===== src/rtl/seg7_scan_driver_if.sv =====
// Bus between a display controller and the multiplexed 7-segment scan driver.
// value/dp_in/load/enable flow toward the driver; the pin-level outputs flow back.
interface seg7_scan_driver_if #(
  parameter int DIGITS = 4
);
  logic [4*DIGITS-1:0] value;
  logic [DIGITS-1:0]   dp_in;
  logic                load;
  logic                enable;
  logic [6:0]          seg;
  logic                dp;
  logic [DIGITS-1:0]   an;
  logic                frame_done;

  modport master (
    output value, dp_in, load, enable,
    input  seg, dp, an, frame_done
  );

  modport slave (
    input  value, dp_in, load, enable,
    output seg, dp, an, frame_done
  );
endinterface


===== src/rtl/seg7_scan_driver.sv =====
// Time-multiplexed hex 7-segment driver: prescaled digit scan, tear-free
// frame update of display data, optional leading-zero blanking and pin polarity.
module seg7_scan_driver #(
  parameter int DIGITS     = 4,
  parameter int CLK_DIV    = 50000,
  parameter int ACTIVE_LOW = 1,
  parameter int LZ_BLANK   = 0
) (
  input logic               clk,
  input logic               rst,
  seg7_scan_driver_if.slave bus
);
  localparam int              PW   = $clog2(CLK_DIV);
  localparam int              IW   = (DIGITS > 1) ? $clog2(DIGITS) : 1;
  localparam logic [PW-1:0]   PMAX = PW'(CLK_DIV - 1);
  localparam logic [IW-1:0]   IMAX = IW'(DIGITS - 1);
  localparam logic            POL  = (ACTIVE_LOW != 0);

  function automatic logic [6:0] hex7(input logic [3:0] n);
    logic [6:0] s;
    case (n)
      4'h0: s = 7'h3F;
      4'h1: s = 7'h06;
      4'h2: s = 7'h5B;
      4'h3: s = 7'h4F;
      4'h4: s = 7'h66;
      4'h5: s = 7'h6D;
      4'h6: s = 7'h7D;
      4'h7: s = 7'h07;
      4'h8: s = 7'h7F;
      4'h9: s = 7'h6F;
      4'hA: s = 7'h77;
      4'hB: s = 7'h7C;
      4'hC: s = 7'h39;
      4'hD: s = 7'h5E;
      4'hE: s = 7'h79;
      4'hF: s = 7'h71;
    endcase
    return s;
  endfunction

  logic [PW-1:0]       presc;
  logic [IW-1:0]       idx;
  logic [4*DIGITS-1:0] pend_val, act_val;
  logic [DIGITS-1:0]   pend_dp, act_dp;
  logic [6:0]          seg_q;
  logic                dp_q;
  logic [DIGITS-1:0]   an_q;
  logic                fd_q;

  logic                tick, wrap;
  logic [IW-1:0]       idx_nxt;
  logic [4*DIGITS-1:0] val_nxt;
  logic [DIGITS-1:0]   dp_nxt;
  logic [DIGITS-1:0]   upz;
  logic [3:0]          nib;
  logic                dsel, blank;
  logic [DIGITS-1:0]   an_sel;
  logic [6:0]          seg_raw;
  logic                dp_raw;
  logic [DIGITS-1:0]   an_raw;

  // Next-state view: outputs are decoded from the index and data that will be
  // current after this edge, which gives the one-cycle tick-to-pin latency.
  always_comb begin
    tick    = bus.enable && (presc == PMAX);
    wrap    = tick && (idx == IMAX);
    idx_nxt = idx;
    if (wrap)      idx_nxt = '0;
    else if (tick) idx_nxt = idx + 1'b1;
    val_nxt = act_val;
    dp_nxt  = act_dp;
    if (wrap) begin
      val_nxt = bus.load ? bus.value : pend_val;
      dp_nxt  = bus.load ? bus.dp_in : pend_dp;
    end
  end

  // upz[g]: nibble g and every more significant nibble are zero
  for (genvar g = 0; g < DIGITS; g++) begin : g_upz
    assign upz[g] = ~|val_nxt[4*DIGITS-1:4*g];
  end

  always_comb begin
    nib    = '0;
    dsel   = 1'b0;
    blank  = 1'b0;
    an_sel = '0;
    for (int i = 0; i < DIGITS; i++) begin
      if (idx_nxt == IW'(i)) begin
        nib       = val_nxt[4*i +: 4];
        dsel      = dp_nxt[i];
        blank     = (LZ_BLANK != 0) && (i != 0) && upz[i];
        an_sel[i] = 1'b1;
      end
    end
    seg_raw = (bus.enable && !blank) ? hex7(nib) : 7'h00;
    dp_raw  = bus.enable && dsel;
    an_raw  = bus.enable ? an_sel : '0;
  end

  always_ff @(posedge clk) begin
    if (rst) begin
      presc    <= '0;
      idx      <= '0;
      pend_val <= '0;
      pend_dp  <= '0;
      act_val  <= '0;
      act_dp   <= '0;
      seg_q    <= {7{POL}};
      dp_q     <= POL;
      an_q     <= {DIGITS{POL}};
      fd_q     <= 1'b0;
    end else begin
      if (bus.load) begin
        pend_val <= bus.value;
        pend_dp  <= bus.dp_in;
      end
      act_val <= val_nxt;
      act_dp  <= dp_nxt;
      if (bus.enable) presc <= tick ? '0 : presc + 1'b1;
      idx   <= idx_nxt;
      seg_q <= seg_raw ^ {7{POL}};
      dp_q  <= dp_raw ^ POL;
      an_q  <= an_raw ^ {DIGITS{POL}};
      fd_q  <= wrap;
    end
  end

  assign bus.seg        = seg_q;
  assign bus.dp         = dp_q;
  assign bus.an         = an_q;
  assign bus.frame_done = fd_q;
endmodule


===== src/flat_wrapper.sv =====
// flat-port wrapper written by rule: the top's interface ports become plain ports
module seg7_scan_driver_flat 
#(
  parameter int DIGITS     = 4,
  parameter int CLK_DIV    = 50000,
  parameter int ACTIVE_LOW = 1,
  parameter int LZ_BLANK   = 0
)
  (clk, rst, bus_value, bus_dp_in, bus_load, bus_enable, bus_seg, bus_dp, bus_an, bus_frame_done);
  seg7_scan_driver_if #(.DIGITS(DIGITS)) bus_i ();
  input logic clk;
  input logic rst;
  input wire logic [$bits(bus_i.value)-1:0] bus_value;
  input wire logic [$bits(bus_i.dp_in)-1:0] bus_dp_in;
  input wire logic [$bits(bus_i.load)-1:0] bus_load;
  input wire logic [$bits(bus_i.enable)-1:0] bus_enable;
  output wire logic [$bits(bus_i.seg)-1:0] bus_seg;
  output wire logic [$bits(bus_i.dp)-1:0] bus_dp;
  output wire logic [$bits(bus_i.an)-1:0] bus_an;
  output wire logic [$bits(bus_i.frame_done)-1:0] bus_frame_done;
  assign bus_i.value = bus_value;
  assign bus_i.dp_in = bus_dp_in;
  assign bus_i.load = bus_load;
  assign bus_i.enable = bus_enable;
  assign bus_seg = bus_i.seg;
  assign bus_dp = bus_i.dp;
  assign bus_an = bus_i.an;
  assign bus_frame_done = bus_i.frame_done;
  seg7_scan_driver #(.DIGITS(DIGITS), .CLK_DIV(CLK_DIV), .ACTIVE_LOW(ACTIVE_LOW), .LZ_BLANK(LZ_BLANK)) u_core (.clk(clk), .rst(rst), .bus(bus_i));
endmodule

===== config.mk =====
export PLATFORM = asap7
export DESIGN_NAME = seg7_scan_driver_flat
export DESIGN_NICKNAME = d
export VERILOG_FILES = /design/src/rtl/seg7_scan_driver_if.sv /design/src/rtl/seg7_scan_driver.sv /design/src/flat_wrapper.sv
export SDC_FILE = /design/constraint.sdc
export NUM_CORES = 1
export LEC_CHECK = 0
export BUFFER_PORTS_ARGS = -buffer_cell BUFx2_ASAP7_75t_R
export CAP_MARGIN = 20
export CORE_UTILIZATION = 29
export CORNER = BC
export DETAILED_ROUTE_END_ITERATION = 7
export PLACE_DENSITY = 0.54
export SYNTH_ARGS = -nofsm -noshare
export SYNTH_HDL_FRONTEND = slang
export SYNTH_SLANG_ARGS = --single-unit

===== constraint.sdc =====
# times in ps, capacitances in fF
create_clock -name clk -period 385 [get_ports clk]
set_input_delay 57.75 -clock clk [delete_from_list [all_inputs] [get_ports clk]]
set_output_delay 57.75 -clock clk [all_outputs]
set_load 5 [all_outputs]

==> results.sh, run 1 <==
export IMPL_clk_path_buf_depth=2
export IMPL_post_route_util=0.3296
export IMPL_cts_setup_buffers=0
export IMPL_synth_distinct_cells=28
export IMPL_critPathMaxStageDelay_ps=48
export IMPL_final_nets=466
export IMPL_clock_skew_ps=2.865
export IMPL_period_share=0.8209
export IMPL_seq_area_frac_synth=0.3974
export IMPL_vias_per_cell=6.344
export IMPL_path_cells="OR4x1 -> OR3x1 -> OR4x1 -> AND3x1 -> OR3x1 -> OA211x2 -> OA21x2 -> OR4x1"
export IMPL_fmax_mhz=3164
export IMPL_cp_slowest_cell="DFFHQNx1"
export IMPL_irDropWorstVdd_mv=2.188
export IMPL_clkSlewWorstSetupHoldPaths_ps=17
export IMPL_cts_sinks=71
export IMPL_port_buffers=36
export IMPL_power_internal_uw=433.4
export IMPL_ys_ff_latch=71
export IMPL_h_tree_depth=3
export IMPL_place_inst=529
export IMPL_wl_m3_um=400
export IMPL_tns_ps=0
export IMPL_post_route_min_period_ps=316.0
export IMPL_p_switching_uw=123.1
export IMPL_io_pins=37
export IMPL_drt_total_wl_um=932
export IMPL_syn_nets=437
export IMPL_dr_pass1_iters=4
export IMPL_syn_avg_cell_area_um2=0.1261
export IMPL_clock_latency_ps=47
export IMPL_cp_common_cell="OR4x1"
export IMPL_drc=0
export IMPL_core_um2=176.5
export IMPL_num_rows=49
export IMPL_place_hpwl_um=679.2
export IMPL_dieArea_um2=237.2
export IMPL_worstPathArrival_ps=362
export IMPL_cts_resized=0
export IMPL_numCtsBuffers=9
export IMPL_grt_max_degree=36
export IMPL_syn_inst=413
export IMPL_seq_area_um2=20.70
export IMPL_netlist_area_um2=52.09
export IMPL_diodes=0
export IMPL_avgRoutedWirePerCell_um=1.713
export IMPL_die_height_um=15.40
export IMPL_combPwrFrac=0.072
export IMPL_clockRootBuffer="BUFx4"
export IMPL_fill_cells=822
export IMPL_route_vias_total=3451
export IMPL_p_leak_nw=37.61
export IMPL_seqPwrFrac=0.514
export IMPL_grt_pass1_vias=3147
export IMPL_layout_drive_gt1_share=0.3296
export IMPL_grt_use_total=0.04908
export IMPL_yosys_warnings=1
export IMPL_gp_congestion=0.5451
export IMPL_crit_fanout=12
export IMPL_ctsHoldBuffers=0
export IMPL_final_antenna_net_count=0
export IMPL_m2Wirelength_um=429
export IMPL_setup_viol=0
export IMPL_cap_violations=0
export IMPL_power_total_uw=556.5
export IMPL_multiInputGateArea_um2=27.57
export IMPL_pwr_density_cell_nw_per_um2=9568
export IMPL_fin_cells=544
export IMPL_cp_start_kind="flip-flop"
export IMPL_grt_pass1_wl_um=1515
export IMPL_hold_viol=0
export IMPL_rsz0062_at_grt="false"
export IMPL_required_ps=431
export IMPL_tritoncts="done"
export IMPL_tightest_slew_ps=96.55
export IMPL_crit_type="flip-flop to flip-flop"
export IMPL_hold_path_class="input pin to flip-flop"
export IMPL_wl_m4_um=73
export IMPL_clkPwrFrac=0.414
export IMPL_final_common_cell="DFFHQNx1"
export IMPL_outcome="finished clean"
export IMPL_slew_limit_headroom=0.6983
export IMPL_start_util=0.2952
export IMPL_final_max_slew_viol_count=0
export IMPL_areaGrowthSynthToFinish_pct=11.64
export IMPL_swShare=0.2211
export IMPL_worst_setup_path_end_kind="flip-flop"
export IMPL_mostFrequentLayoutCells="DFFHQNx1 (71), NAND2x1 (62), INVx1 (46)"
export IMPL_grt_remaining_overflow=0
export IMPL_first_iter_violations=88
export IMPL_fp_dieW_um=15.40
state kept, by name, summed over array words and instances (netlist names):
signal	flops
u_core.pend_val	16
u_core.pend_dp	4
u_core.bus.an	4
u_core.act_dp	4
u_core.bus.dp	1
u_core.act_val	16
u_core.bus.seg	7
u_core.bus.frame_done	1
u_core.idx	2
u_core.presc	16
final timing paths:
check / startpoint / to / slack (ps) / depth (start not counted)
max: u_core.presc[2]$_SDFFE_PP0P_ / u_core.bus.seg[1]$_SDFF_PP1_ / 69 / 8
min: bus_dp_in[1] / u_core.pend_dp[1]$_SDFF_PP0_ / 34 / 4
max reg2reg: u_core.presc[2]$_SDFFE_PP0P_ / u_core.bus.seg[1]$_SDFF_PP1_ / 69 / 8
min reg2reg: u_core.act_val[3]$_SDFF_PP0_ / u_core.act_val[3]$_SDFF_PP0_ / 44 / 2
critical path, delay by kind of cell, from the launching register on:
kind               cells  cell delay, ps
and+or+nand+nor        6             206
AOI/OAI and AO/OA      2              56
DFF                    1              48
metal layers:
| metal | part of all wire | GRT usage |
|---|---|---|
| M6 | 0 | 0 |
| M2 | 0.46 | 0.1200 |
| M3 | 0.43 | 0.08258 |
| M7 | 0 | 0 |
| M4 | 0.078 | 0.02217 |
| M5 | 0.030 | 0.01779 |
per-stage QoR:
stage / area (µm²) / setup slack, ps / hold WS, ps
floorplan: 52.09 / 109.3 / 42.36
detailed placement: 56.12 / 57.98 / 43.76
global placement: 56.12 / 61.75 / 43.96
global route: 58.16 / 60.99 / 30.31
CTS: 58.16 / 73.16 / 32.37
finish: 58.16 / 68.97 / 34.48
Yosys cell counts:
library cell | count | area [µm²]
OA21x2 | 26 | 2.654
AO31x2 | 2 | 0.4666
BUFx2 | 18 | 1.312
OR2x2 | 7 | 0.6124
AO32x1 | 1 | 0.1166
BUFx4f | 3 | 0.3499
OAI21x1 | 8 | 0.9331
AO21x1 | 14 | 1.225
OA211x2 | 26 | 3.033
NOR3x1 | 3 | 0.4811
NOR2x1 | 26 | 2.274
INVx1 | 46 | 2.012
NAND2x1 | 62 | 5.424
AND4x1 | 6 | 0.6124
OR4x1 | 12 | 1.225
AND3x1 | 22 | 1.925
AOI221x1 | 2 | 0.4082
OR5x1 | 5 | 0.5832
OR3x1 | 16 | 1.400
NAND3x1 | 1 | 0.1604
DFFHQNx1 | 71 | 20.70
AO211x2 | 1 | 0.2333
XNOR2x2 | 7 | 1.123
XOR2x2 | 2 | 0.3208
BUFx6f | 1 | 0.1458
AND5x1 | 3 | 0.3499
AOI211x1 | 1 | 0.1750
AND2x2 | 21 | 1.837
cell families (layout without fill, tap and decap cells):
| group | Yosys count | count (layout) | synth area share |
|---|---|---|---|
| AND/OR/NAND/NOR | 184 | 184 | 0.3241 |
| AO/OA/AOI/OAI | 81 | 81 | 0.1774 |
| flip-flops | 71 | 71 | 0.3974 |
| buffers and inverters | 68 | 101 | 0.07333 |
| XOR/XNOR | 9 | 9 | 0.02771 |
power groups by stage:
stage,Clock (mW),Sequential [mW],Combinational (mW)
after floorplan,0,0.296,0.0308
after CTS,0.235,0.286,0.0408
final,0.230,0.286,0.0403
after detailed placement,0,0.296,0.0407
after global placement,0,0.296,0.0405
after global routing,0.245,0.286,0.0425
final cells by class:
cell class,instances,area share
well taps,98,0.04914
clock inverters,1,0.001253
repair buffers,40,0.05114
inverters,46,0.03460
multi-input cells,274,0.4741
flip-flops and latches,71,0.3560
clock buffers,14,0.03384
Power figures use the tool's default switching activity.
==> run 2, diff against run 1 <==
- PLACE_DENSITY: 0.54 -> 0.55
- clock period: 385 -> 290 ps (I/O delays scaled with it)
==> run 2 against run 1 <==
  * Clock power increased by 51%
  * Design area rose by 4.1%
  * Sequential share of layout area fell by 1.4 points
  * Sequential power increased by 33%
  * Clock-buffer cell count is 1 higher
==> results.sh, run 2 (synthesis results as in run 1) <==
export IMPL_ctsHoldBuffers=0
export IMPL_port_buffers=36
export IMPL_wl_m4_um=60
export IMPL_irDropWorstVdd_mv=2.840
export IMPL_clock_skew_ps=2.910
export IMPL_placement_setup_worst_slack_ps=8.311
export IMPL_grt_pass1_vias=3202
export IMPL_drc=0
export IMPL_tritoncts="done"
export IMPL_tns_ps=0
export IMPL_groute_layer_m4_usage=0.01777
export IMPL_dieArea_um2=237.2
export IMPL_power_internal_uw=609.2
export IMPL_critPathMaxStageDelay_ps=40
export IMPL_mostFrequentLayoutCells="DFFHQNx1 (71), NAND2x1 (62), INVx1 (46)"
export IMPL_period_share=0.9592
export IMPL_place_hpwl_um=707.5
export IMPL_drt_total_wl_um=930
export IMPL_fp_dieW_um=15.40
export IMPL_h_tree_depth=3
export IMPL_clockRootBuffer="BUFx4"
export IMPL_required_ps=336
export IMPL_cts_resized=0
export IMPL_dr_pass1_iters=3
export IMPL_crit_type="flip-flop to flip-flop"
export IMPL_grt_busiest_layer="M2"
export IMPL_cp_common_cell="OR4x1"
export IMPL_path_cells="OR4x1 -> OR3x1 -> OR4x1 -> AND3x1 -> OR3x1 -> BUFx3 -> AND2x2 -> AND3x1 -> OR4x1"
export IMPL_gp_congestion=0.5500
export IMPL_m2Wirelength_um=445
export IMPL_final_nets=489
export IMPL_setup_viol=0
export IMPL_clk_path_buf_depth=2
export IMPL_p_leak_nw=41.08
export IMPL_route_vias_total=3440
export IMPL_tightest_slew_ps=104.6
export IMPL_setup_slack_ps=11.84
export IMPL_worstPathArrival_ps=324
export IMPL_grt_use_total=0.04979
export IMPL_slew_limit_headroom=0.6731
export IMPL_post_route_min_period_ps=278.2
export IMPL_diodes=0
export IMPL_power_total_uw=781.6
export IMPL_path_buf_inv=1
export IMPL_final_common_cell="DFFHQNx1"
export IMPL_numCtsBuffers=9
export IMPL_outcome="finished clean"
export IMPL_io_pins=37
export IMPL_path_delay_family="simple AND/OR/NAND/NOR gates"
export IMPL_final_antenna_net_count=0
export IMPL_start_util=0.2952
export IMPL_grtUsagem3=0.08158
export IMPL_num_rows=49
export IMPL_clkSlewWorstSetupHoldPaths_ps=18
export IMPL_swShare=0.2205
export IMPL_largest_registers="u_core.act_val (16), u_core.pend_val (16), u_core.presc (16)"
export IMPL_core_um2=176.5
export IMPL_cp_start_kind="flip-flop"
export IMPL_clkPwrFrac=0.444
export IMPL_wl_m3_um=391
export IMPL_combPwrFrac=0.072
export IMPL_clock_latency_ps=48
export IMPL_pwr_density_cell_nw_per_um2=12910
export IMPL_layout_drive_gt1_share=0.3638
export IMPL_areaGrowthSynthToFinish_pct=16.21
export IMPL_cts_setup_buffers=0
export IMPL_grt_remaining_overflow=0
export IMPL_grt_max_degree=35
export IMPL_worst_setup_path_end_kind="flip-flop"
export IMPL_hold_viol=0
export IMPL_vias_per_cell=6.056
export IMPL_grt_use_m2=0.1251
export IMPL_avgRoutedWirePerCell_um=1.637
export IMPL_first_iter_violations=87
export IMPL_cap_violations=0
export IMPL_hold_path_class="input pin to flip-flop"
export IMPL_grt_pass1_wl_um=1544
export IMPL_seqPwrFrac=0.484
export IMPL_p_switching_uw=172.4
export IMPL_cp_slowest_cell="OR4x1"
export IMPL_cts_sinks=71
export IMPL_rsz0062_at_grt="false"
export IMPL_final_max_slew_viol_count=0
export IMPL_die_height_um=15.40
export IMPL_crit_fanout=6
export IMPL_fmax_mhz=3595
## run 2: cell types whose count changed in the layout (fill, tap and decap cells not counted), sizes merged
cell | previous run | this run
BUF | 54 | 78
## run 2: worst min-delay path: stages
cell	delay (ps)
BUFx2	11
NAND2x1	6
OA21x2	13
NOR2x1	6
## run 2: final cells by class
cell class / instances / area, µm²
clock buffer: 15 / 2.289
tap: 98 / 2.858
fill: 849 / 115.9
clock inverter: 1 / 0.1166
multi-input combinational: 274 / 27.57
sequential: 71 / 20.70
inverter: 46 / 2.012
timing repair buffer: 63 / 4.986
## run 2: stage by stage
step                      hold slack, ps  instances  instance area [µm²]    util
final                              19.06        568                60.54  0.3431
after global routing               16.73        568                60.54  0.3431
after CTS                          17.05        568                60.54  0.3431
after detailed placement           43.97        552                58.13  0.3294
after global placement             44.99        552                58.13  0.3294
after floorplan                    42.36        413                52.09       -
## run 2: layer usage
layer | vias to the layer above | part of all wire
M2 | 1800 | 0.48
M3 | 117 | 0.42
M4 | 26 | 0.065
M5 | 0 | 0.035
M1 | 1497 | -
M6 | 0 | 0
M7 | - | 0
## run 2: worst paths after layout
path	start	to	slack (ps)	cells after the start
setup reg to reg	u_core.presc[3]$_SDFFE_PP0P_	u_core.bus.seg[5]$_SDFF_PP1_	12	9
hold / removal	bus_dp_in[3]	u_core.pend_dp[3]$_SDFF_PP0_	19	4
hold reg to reg	u_core.act_val[3]$_SDFF_PP0_	u_core.act_val[3]$_SDFF_PP0_	44	2
setup / recovery	u_core.presc[3]$_SDFFE_PP0P_	u_core.bus.seg[5]$_SDFF_PP1_	12	9
## run 2: power groups by stage
stage          Clock [mW]  Combinational, mW  Sequential [mW]
2_1_floorplan           0             0.0409            0.392
3_5_place_dp            0             0.0570            0.392
6_report            0.347             0.0564            0.379
4_1_cts             0.352             0.0571            0.379
3_3_place_gp            0             0.0568            0.392
5_1_grt             0.363             0.0595            0.378
